### config.mk
export PLATFORM = ihp-sg13g2
export DESIGN_NAME = fizzbuzz_sequencer_flat
export DESIGN_NICKNAME = d
export VERILOG_FILES = /design/src/rtl/fizzbuzz_sequencer_if.sv /design/src/rtl/fizzbuzz_sequencer.sv /design/src/flat_wrapper.sv
export SDC_FILE = /design/constraint.sdc
export NUM_CORES = 1
export LEC_CHECK = 0
export BUFFER_PORTS_ARGS = -buffer_cell sg13g2_buf_2
export CORE_UTILIZATION = 35
export CTS_CLUSTER_SIZE = 4
export DETAILED_ROUTE_END_ITERATION = 16
export GPL_TIMING_DRIVEN = 0
export PLACE_DENSITY = 0.58
export SYNTH_ARGS = -nofsm -noshare
export SYNTH_HDL_FRONTEND = slang
export SYNTH_SLANG_ARGS = --single-unit
export TNS_END_PERCENT = 50
### constraint.sdc
create_clock -name clk -period 4.7 [get_ports clk]
set_clock_uncertainty 0.1 [all_clocks]
set_input_delay 0.94 -clock clk [delete_from_list [all_inputs] [get_ports clk]]
set_output_delay 0.94 -clock clk [all_outputs]
set_load 0.03 [all_outputs]
### src/rtl/fizzbuzz_sequencer_if.sv
// Beat stream between the fizzbuzz sequencer and its downstream consumer.
// Each beat carries the integer and its divisibility flags on a valid/ready handshake.
interface fizzbuzz_sequencer_if #(
    parameter int WIDTH = 8
);
    logic             out_valid;
    logic             out_ready;
    logic [WIDTH-1:0] out_value;
    logic             out_fizz;
    logic             out_buzz;
    logic             out_last;

    modport master (
        output out_valid,
        output out_value,
        output out_fizz,
        output out_buzz,
        output out_last,
        input  out_ready
    );

    modport slave (
        input  out_valid,
        input  out_value,
        input  out_fizz,
        input  out_buzz,
        input  out_last,
        output out_ready
    );
endinterface

### src/rtl/fizzbuzz_sequencer.sv
// Walks 1..limit on a start command and streams each value with fizz/buzz/last flags.
// Divisibility comes from wrap-around mod-3 / mod-5 counters stepped alongside the value.
module fizzbuzz_sequencer #(
    parameter int WIDTH = 8
) (
    input  logic                   clk,
    input  logic                   rst,
    input  logic                   start,
    input  logic [WIDTH-1:0]       limit,
    input  logic                   abort,
    fizzbuzz_sequencer_if.master   out_if,
    output logic                   busy,
    output logic                   done
);

    typedef enum logic [1:0] {
        ST_IDLE = 2'd0,
        ST_RUN  = 2'd1,
        ST_DONE = 2'd2
    } state_t;

    localparam logic [WIDTH-1:0] VALUE_ZERO = {WIDTH{1'b0}};
    localparam logic [WIDTH-1:0] VALUE_ONE  = {{(WIDTH-1){1'b0}}, 1'b1};

    state_t           state_r;
    state_t           state_s;
    logic [WIDTH-1:0] limit_r;
    logic [WIDTH-1:0] limit_s;
    logic [WIDTH-1:0] value_r;
    logic [WIDTH-1:0] value_s;
    logic [1:0]       mod3_r;
    logic [1:0]       mod3_s;
    logic [2:0]       mod5_r;
    logic [2:0]       mod5_s;
    logic             valid_r;
    logic             valid_s;
    logic             fizz_r;
    logic             fizz_s;
    logic             buzz_r;
    logic             buzz_s;
    logic             last_r;
    logic             last_s;
    logic             busy_r;
    logic             busy_s;
    logic             done_r;
    logic             done_s;
    logic             xfer_s;

    function automatic logic [1:0] mod3_step(input logic [1:0] m);
        logic [1:0] r;
        if (m == 2'd2) begin
            r = 2'd0;
        end else begin
            r = m + 2'd1;
        end
        return r;
    endfunction

    function automatic logic [2:0] mod5_step(input logic [2:0] m);
        logic [2:0] r;
        if (m == 3'd4) begin
            r = 3'd0;
        end else begin
            r = m + 3'd1;
        end
        return r;
    endfunction

    // Next-state, counter stepping and next registered output values.
    always_comb begin
        xfer_s  = valid_r & out_if.out_ready;
        state_s = state_r;
        limit_s = limit_r;
        value_s = value_r;
        mod3_s  = mod3_r;
        mod5_s  = mod5_r;
        fizz_s  = 1'b0;
        buzz_s  = 1'b0;
        last_s  = 1'b0;

        case (state_r)
            ST_IDLE: begin
                if (start) begin
                    limit_s = limit;
                    if (limit != VALUE_ZERO) begin
                        state_s = ST_RUN;
                        value_s = VALUE_ONE;
                        mod3_s  = 2'd1;
                        mod5_s  = 3'd1;
                    end else begin
                        state_s = ST_DONE;
                    end
                end else begin
                    state_s = ST_IDLE;
                end
            end
            ST_RUN: begin
                // Abort wins over completion: a final beat taken with abort still ends without done.
                if (abort) begin
                    state_s = ST_IDLE;
                end else if (xfer_s && last_r) begin
                    state_s = ST_DONE;
                end else if (xfer_s) begin
                    value_s = value_r + VALUE_ONE;
                    mod3_s  = mod3_step(mod3_r);
                    mod5_s  = mod5_step(mod5_r);
                end else begin
                    state_s = ST_RUN;
                end
            end
            ST_DONE: begin
                state_s = ST_IDLE;
            end
            default: begin
                state_s = ST_IDLE;
            end
        endcase

        valid_s = (state_s == ST_RUN);
        busy_s  = (state_s == ST_RUN);
        done_s  = (state_s == ST_DONE);

        // Flags are derived from the next counters so they register together with out_value.
        if (valid_s) begin
            fizz_s = (mod3_s == 2'd0);
            buzz_s = (mod5_s == 3'd0);
            last_s = (value_s == limit_s);
        end else begin
            value_s = VALUE_ZERO;
            fizz_s  = 1'b0;
            buzz_s  = 1'b0;
            last_s  = 1'b0;
        end
    end

    // State and output registers with synchronous reset.
    always_ff @(posedge clk) begin
        if (rst) begin
            state_r <= ST_IDLE;
            limit_r <= VALUE_ZERO;
            value_r <= VALUE_ZERO;
            mod3_r  <= 2'd0;
            mod5_r  <= 3'd0;
            valid_r <= 1'b0;
            fizz_r  <= 1'b0;
            buzz_r  <= 1'b0;
            last_r  <= 1'b0;
            busy_r  <= 1'b0;
            done_r  <= 1'b0;
        end else begin
            state_r <= state_s;
            limit_r <= limit_s;
            value_r <= value_s;
            mod3_r  <= mod3_s;
            mod5_r  <= mod5_s;
            valid_r <= valid_s;
            fizz_r  <= fizz_s;
            buzz_r  <= buzz_s;
            last_r  <= last_s;
            busy_r  <= busy_s;
            done_r  <= done_s;
        end
    end

    assign out_if.out_valid = valid_r;
    assign out_if.out_value = value_r;
    assign out_if.out_fizz  = fizz_r;
    assign out_if.out_buzz  = buzz_r;
    assign out_if.out_last  = last_r;
    assign busy             = busy_r;
    assign done             = done_r;

endmodule
### src/flat_wrapper.sv
// flat-port wrapper written by rule: the top's interface ports become plain ports
module fizzbuzz_sequencer_flat 
#(
    parameter int WIDTH = 8
)
  (clk, rst, start, limit, abort, busy, done, out_if_out_valid, out_if_out_value, out_if_out_fizz, out_if_out_buzz, out_if_out_last, out_if_out_ready);
  fizzbuzz_sequencer_if #(.WIDTH(WIDTH)) out_if_i ();
  input  logic clk;
  input  logic rst;
  input  logic start;
  input  logic [WIDTH-1:0] limit;
  input  logic abort;
  output logic busy;
  output logic done;
  output wire logic [$bits(out_if_i.out_valid)-1:0] out_if_out_valid;
  output wire logic [$bits(out_if_i.out_value)-1:0] out_if_out_value;
  output wire logic [$bits(out_if_i.out_fizz)-1:0] out_if_out_fizz;
  output wire logic [$bits(out_if_i.out_buzz)-1:0] out_if_out_buzz;
  output wire logic [$bits(out_if_i.out_last)-1:0] out_if_out_last;
  input wire logic [$bits(out_if_i.out_ready)-1:0] out_if_out_ready;
  assign out_if_out_valid = out_if_i.out_valid;
  assign out_if_out_value = out_if_i.out_value;
  assign out_if_out_fizz = out_if_i.out_fizz;
  assign out_if_out_buzz = out_if_i.out_buzz;
  assign out_if_out_last = out_if_i.out_last;
  assign out_if_i.out_ready = out_if_out_ready;
  fizzbuzz_sequencer #(.WIDTH(WIDTH)) u_core (.clk(clk), .rst(rst), .start(start), .limit(limit), .abort(abort), .out_if(out_if_i), .busy(busy), .done(done));
endmodule
==> impl_metrics.env, run 1 <==
export IMPL_antenna_found_initial=0
export IMPL_worst_slew_pin_slew_ns=0.413
export IMPL_relSlewSlack_pct=83.5
export IMPL_cts_tree="done"
export IMPL_core_area_um2=7890
export IMPL_clkLatencyLatePin_ns=0.20
export IMPL_path_clk_slew_ns=0.05
export IMPL_crit_required_ns=4.68
export IMPL_rsz0062_at_grt="no"
export IMPL_die_y_um=126
export IMPL_clock_fmax_mhz=402
export IMPL_drtAntennaViolNets=0
export IMPL_metal3_usage_pct=8.93
export IMPL_synth_ff_latch_count=26
export IMPL_ys_seq_area_share_pct=43.9
export IMPL_holdCritStartpoint="u_core.limit_r[2]"
export IMPL_critPathCaptureType="flop"
export IMPL_cts_setup_buffers=0
export IMPL_diodes=0
export IMPL_routed_wl_um=5880
export IMPL_dp_cells=241
export IMPL_die_w_um=126
export IMPL_portBuffers=26
export IMPL_syn_inst=184
export IMPL_finalCriticalPeriod_ns=2.49
export IMPL_final_util_pct=43.7
export IMPL_grtUsagemetal4_pct=0.0599
export IMPL_taps=0
export IMPL_critPathKind="in2reg"
export IMPL_reg2reg_depth=9
export IMPL_status="complete, no violations"
export IMPL_cp_max_fo=8
export IMPL_crit_arrival_ns=2.46
export IMPL_rows=23
export IMPL_min_to="u_core.limit_r[2]"
export IMPL_final_instance_count_excl_fill=248
export IMPL_cts_buffers=5
export IMPL_floorplan_initialDensity_pct=36.8
export IMPL_power_density_nw_per_um2=131
export IMPL_syn_avg_cell_area_um2=15.8
export IMPL_gp_congestion=0.486
export IMPL_cts_root_buf="buf_4"
export IMPL_busiest_layer="Metal2"
export IMPL_dieArea_um2=15900
export IMPL_cap_violations=0
export IMPL_cts_repair_resized=0
export IMPL_area_delta_synth_final_pct=18.8
export IMPL_regToRegSetupSlack_ns=2.75
export IMPL_drc_errors=0
export IMPL_synth_warnings=1
export IMPL_r2r_end="u_core.out_if.out_last"
export IMPL_grt_ovfl_total=0
export IMPL_metal2_usage_pct=12.9
export IMPL_clock_sinks=26
export IMPL_setup_viol=0
export IMPL_wire_per_inst_um=23.7
export IMPL_pin_count=27
export IMPL_grt_pass1_vias=1459
export IMPL_viasPerCell=5.62
export IMPL_slew_viol_final=0
export IMPL_syn_area_um2=2900
export IMPL_hold_viol_final=0
export IMPL_drtIter0Drc=79
export IMPL_startpoint_type="primary input"
export IMPL_yosysUniqueCellTypes=32
export IMPL_grt_first_pass_wirelength_um=9280
export IMPL_grt_max_degree=9
export IMPL_hold_path_class="reg2reg"
export IMPL_cts_buffer_depth=2
export IMPL_vias=1393
export IMPL_fin_setup_tns_ns=0
export IMPL_worst_ir_drop_vdd_mv=1.38
export IMPL_power_leakage_nw=289
export IMPL_nets=261
export IMPL_hold_buffers=0
export IMPL_htreeDepth=2
export IMPL_min_path_cells=2
export IMPL_dpl_hpwl_um=4690
export IMPL_drive_gt1_share_pct=16.9
export IMPL_reg2reg_from="u_core.state_r[0]"
export IMPL_post_route_period_util_pct=52.9
export IMPL_firstDrtPassIters=4
export IMPL_p_total_uw=450
export IMPL_grt_total_usage_pct=5.36
export IMPL_drv_fanout=0
power by group:
part	internal, mW	switching, mW
sequential	0.307	0.00347
combinational	0.0206	0.0282
clock	0.0407	0.0502
total	0.368	0.0818
cell families (layout without fill, tap and decap cells):
kind of cell | after synthesis | in the layout | synth area share, %
other | 1 | 26 | 0.250
AOI/OAI and AO/OA | 33 | 33 | 11.7
muxes | 8 | 8 | 5.00
buffers and inverters | 15 | 54 | 3.94
DFF | 26 | 26 | 43.9
xor gates and xnor gates | 9 | 9 | 4.50
and+or+nand+nor | 92 | 92 | 30.7
synthesized netlist by cell type, drive strengths merged:
| cell | n | share of area (%) |
|---|---|---|
| a221oi | 5 | 2.5 |
| nor2 | 17 | 4.4 |
| and4 | 6 | 3.0 |
| xnor2 | 8 | 4.0 |
| a22oi | 2 | 0.75 |
| buf | 8 | 2.6 |
| nand3b | 2 | 0.88 |
| nor2b | 8 | 2.6 |
| nand3 | 5 | 1.6 |
| tiehi | 1 | 0.25 |
| nand2b | 9 | 3.0 |
| a21o | 3 | 1.3 |
| dfrbpq | 26 | 44 |
| mux2 | 8 | 5.0 |
| inv | 7 | 1.3 |
| nand2 | 14 | 3.5 |
| o21ai | 7 | 2.2 |
| and3 | 6 | 2.6 |
| and2 | 8 | 2.5 |
| nand4 | 3 | 1.1 |
| nor3 | 9 | 3.1 |
| nor4 | 2 | 1.5 |
| xor2 | 1 | 0.50 |
| or2 | 3 | 0.94 |
| a21oi | 16 | 5.0 |
cell usage in the layout, fill, tap and decap left out, types with 3 or more instances in the layout:
cell type	instances
buf_1	12
or2_1	3
xnor2_1	8
inv_1	9
nand4_1	3
and4_1	6
and3_1	3
mux2_1	8
dfrbpq_1	26
buf_4	5
nand2_1	14
nand2b_1	8
o21ai_1	7
nor2_1	16
buf_2	27
and3_2	3
and2_1	8
tiehi	26
nand3_1	5
nor3_1	8
a221oi_1	5
nor2b_1	7
a21o_1	3
a21oi_1	16
registers in the layout (all words and copies together) (netlist names):
signal                   cells
u_core.mod5_r                3
u_core.mod3_r                2
u_core.out_if.out_fizz       1
u_core.out_if.out_buzz       1
u_core.state_r               1
u_core.limit_r               8
u_core.out_if.out_value      8
u_core.out_if.out_last       1
u_core.done                  1
layer usage:
| layer | part of all wire [%] | wire, um |
|---|---|---|
| Metal5 | 0 | 0 |
| Metal4 | 1.5 | 89 |
| Metal3 | 48 | 2810 |
| Metal2 | 51 | 2980 |
worst max path at each step:
stage,startpoint,slack (ns),to,depth (start not counted)
2_1_floorplan,out_if_out_ready,2.55,u_core.out_if.out_last,8
3_3_place_gp,limit[2],2.16,u_core.out_if.out_buzz,9
3_5_place_dp,out_if_out_ready,2.03,u_core.out_if.out_last,10
4_1_cts,out_if_out_ready,2.24,u_core.out_if.out_last,10
5_1_grt,out_if_out_ready,2.12,u_core.out_if.out_last,9
6_report,out_if_out_ready,2.21,u_core.out_if.out_last,10
stage by stage:
stage               area, um^2  setup slack, ns  hold WS (ns)
global placement          3320             2.16         0.198
detailed placement        3360             2.03         0.199
global route              3450             2.12         0.225
finish                    3450             2.21         0.209
floorplan                 3080             2.55         0.179
CTS                       3450             2.24         0.213
cell type report:
| type | count | area [um^2] |
|---|---|---|
| inverters | 7 | 38.1 |
| clock buffers | 5 | 72.6 |
| repair buffers | 32 | 279 |
| flip-flops and latches | 26 | 1270 |
| tie cells | 26 | 189 |
| multi-input cells | 142 | 1510 |
| clock inverters | 2 | 10.9 |
| fillers | 496 | 4440 |
| plain buffers | 8 | 76.2 |
critical path, stage by stage:
cell and delay, ns:
buf_2 0.06, nor2b_1 0.14, and3_2 0.20, buf_8 0.08, buf_1 0.17, nand4_1 0.41, nor3_2 0.16, o21ai_1 0.08
o21ai_1 0.06, and4_1 0.17
Power figures use the tool's default switching activity.
==> run 2, diff against run 1 <==
Settings changed: PLACE_DENSITY 0.58 to 0.6.
Clock period 4.7 ns to 2.2 ns, I/O delays scaled along.
==> impl_metrics.env, run 2 (same netlist as run 1, synthesis figures left out) <==
export IMPL_cts_repair_resized=0
export IMPL_cts_buffers=5
export IMPL_firstDrtPassIters=4
export IMPL_worst_ir_drop_vdd_mv=1.97
export IMPL_diodes=0
export IMPL_critPathKind="in2reg"
export IMPL_drtIter0Drc=111
export IMPL_crit_required_ns=2.19
export IMPL_final_area_um2=3450
export IMPL_pin_count=27
export IMPL_nets=261
export IMPL_startpoint_type="primary input"
export IMPL_layout_common_cells="27 x buf_2, 26 x dfrbpq_1, 26 x tiehi"
export IMPL_vias=1406
export IMPL_power_density_nw_per_um2=280
export IMPL_path_clk_slew_ns=0.05
export IMPL_gp_congestion=0.486
export IMPL_portBuffers=26
export IMPL_cap_violations=0
export IMPL_grt_pass1_vias=1466
export IMPL_grt_ovfl_total=0
export IMPL_clock_sinks=26
export IMPL_drtAntennaViolNets=0
export IMPL_routed_wl_um=5910
export IMPL_relSlewSlack_pct=83.0
export IMPL_cp_max_fo=8
export IMPL_cts_tree="done"
export IMPL_clkLatencyLatePin_ns=0.20
export IMPL_area_delta_synth_final_pct=18.8
export IMPL_setup_viol=0
export IMPL_placed_area_um2=3360
export IMPL_rsz0062_at_grt="no"
export IMPL_crit_arrival_ns=1.96
export IMPL_final_instance_count_excl_fill=248
export IMPL_hold_viol_final=0
export IMPL_p_total_uw=964
export IMPL_viasPerCell=5.67
export IMPL_fin_setup_tns_ns=0
export IMPL_power_leakage_nw=285
export IMPL_cts_root_buf="buf_4"
export IMPL_taps=0
export IMPL_die_y_um=126
export IMPL_htreeDepth=2
export IMPL_drv_fanout=0
export IMPL_die_w_um=126
export IMPL_wire_per_inst_um=23.8
export IMPL_core_area_um2=7890
export IMPL_dieArea_um2=15900
export IMPL_grt_first_pass_wirelength_um=9400
export IMPL_clock_fmax_mhz=508
export IMPL_worst_slew_pin_slew_ns=0.426
export IMPL_floorplan_initialDensity_pct=36.8
export IMPL_dpl_hpwl_um=4770
export IMPL_drc_errors=0
export IMPL_cts_setup_buffers=0
export IMPL_antenna_found_initial=0
export IMPL_grt_total_usage_pct=5.44
export IMPL_critPathCaptureType="flop"
export IMPL_rows=23
export IMPL_hold_path_class="reg2reg"
export IMPL_cts_buffer_depth=2
export IMPL_dp_cells=241
export IMPL_grt_max_degree=9
export IMPL_finalCriticalPeriod_ns=1.97
export IMPL_status="complete, no violations"
export IMPL_hold_buffers=0
export IMPL_final_common_cell="buf_2"
export IMPL_post_route_period_util_pct=89.5
export IMPL_slew_viol_final=0
export IMPL_drive_gt1_share_pct=16.9
-- run 2: path summary, 6_finish.rpt --
kind	cells after the start	start	slack, ns	endpoint
worst max-delay path	10	out_if_out_ready	0.23	u_core.out_if.out_last
worst min-delay path	2	u_core.limit_r[2]	0.21	u_core.limit_r[2]
worst max register to register	9	u_core.state_r[0]	0.27	u_core.out_if.out_last
worst min register to register	2	u_core.limit_r[2]	0.21	u_core.limit_r[2]
-- run 2: power by group --
| group | internal [mW] | total, mW | switching (mW) |
|---|---|---|---|
| Clock | 0.0870 | 0.196 | 0.109 |
| Sequential | 0.656 | 0.664 | 0.00772 |
| Combinational | 0.0440 | 0.104 | 0.0602 |
| Total | 0.787 | 0.964 | 0.177 |
-- run 2: critical path, stage by stage --
cell and delay, ns:
buf_2 0.06, nor2b_1 0.14, and3_2 0.20, buf_8 0.08
buf_1 0.17, nand4_1 0.42, and4_1 0.19, o21ai_1 0.10
o21ai_1 0.07, and4_1 0.09
-- run 2: stage by stage --
stage / hold slack, ns / utilization [%] / worst slack [ns]
after floorplan: 0.179 / - / 0.547
after global placement: 0.198 / 42.1 / 0.174
after detailed placement: 0.204 / 42.7 / 0.0307
after CTS: 0.219 / 43.7 / 0.238
after global routing: 0.237 / 43.7 / 0.107
final: 0.214 / 43.7 / 0.230
-- run 2: area by class of cell --
type                            instances  area, um^2
Sequential cell                        26        1270
Buffer                                  8        76.2
Timing Repair Buffer                   32         279
Tie cell                               26         189
Clock inverter                          2        10.9
Clock buffer                            5        72.6
Fill cell                             515        4440
Multi-Input combinational cell        142        1510
Inverter                                7        38.1
-- run 2: per-layer routing --
layer | routed length, um | up-vias | global-route usage, %
Metal1 | - | 764 | -
Metal2 | 3090 | 632 | 13.1
Metal3 | 2790 | 10 | 9.09
Metal4 | 35 | 0 | 0
Metal5 | 0 | - | 0
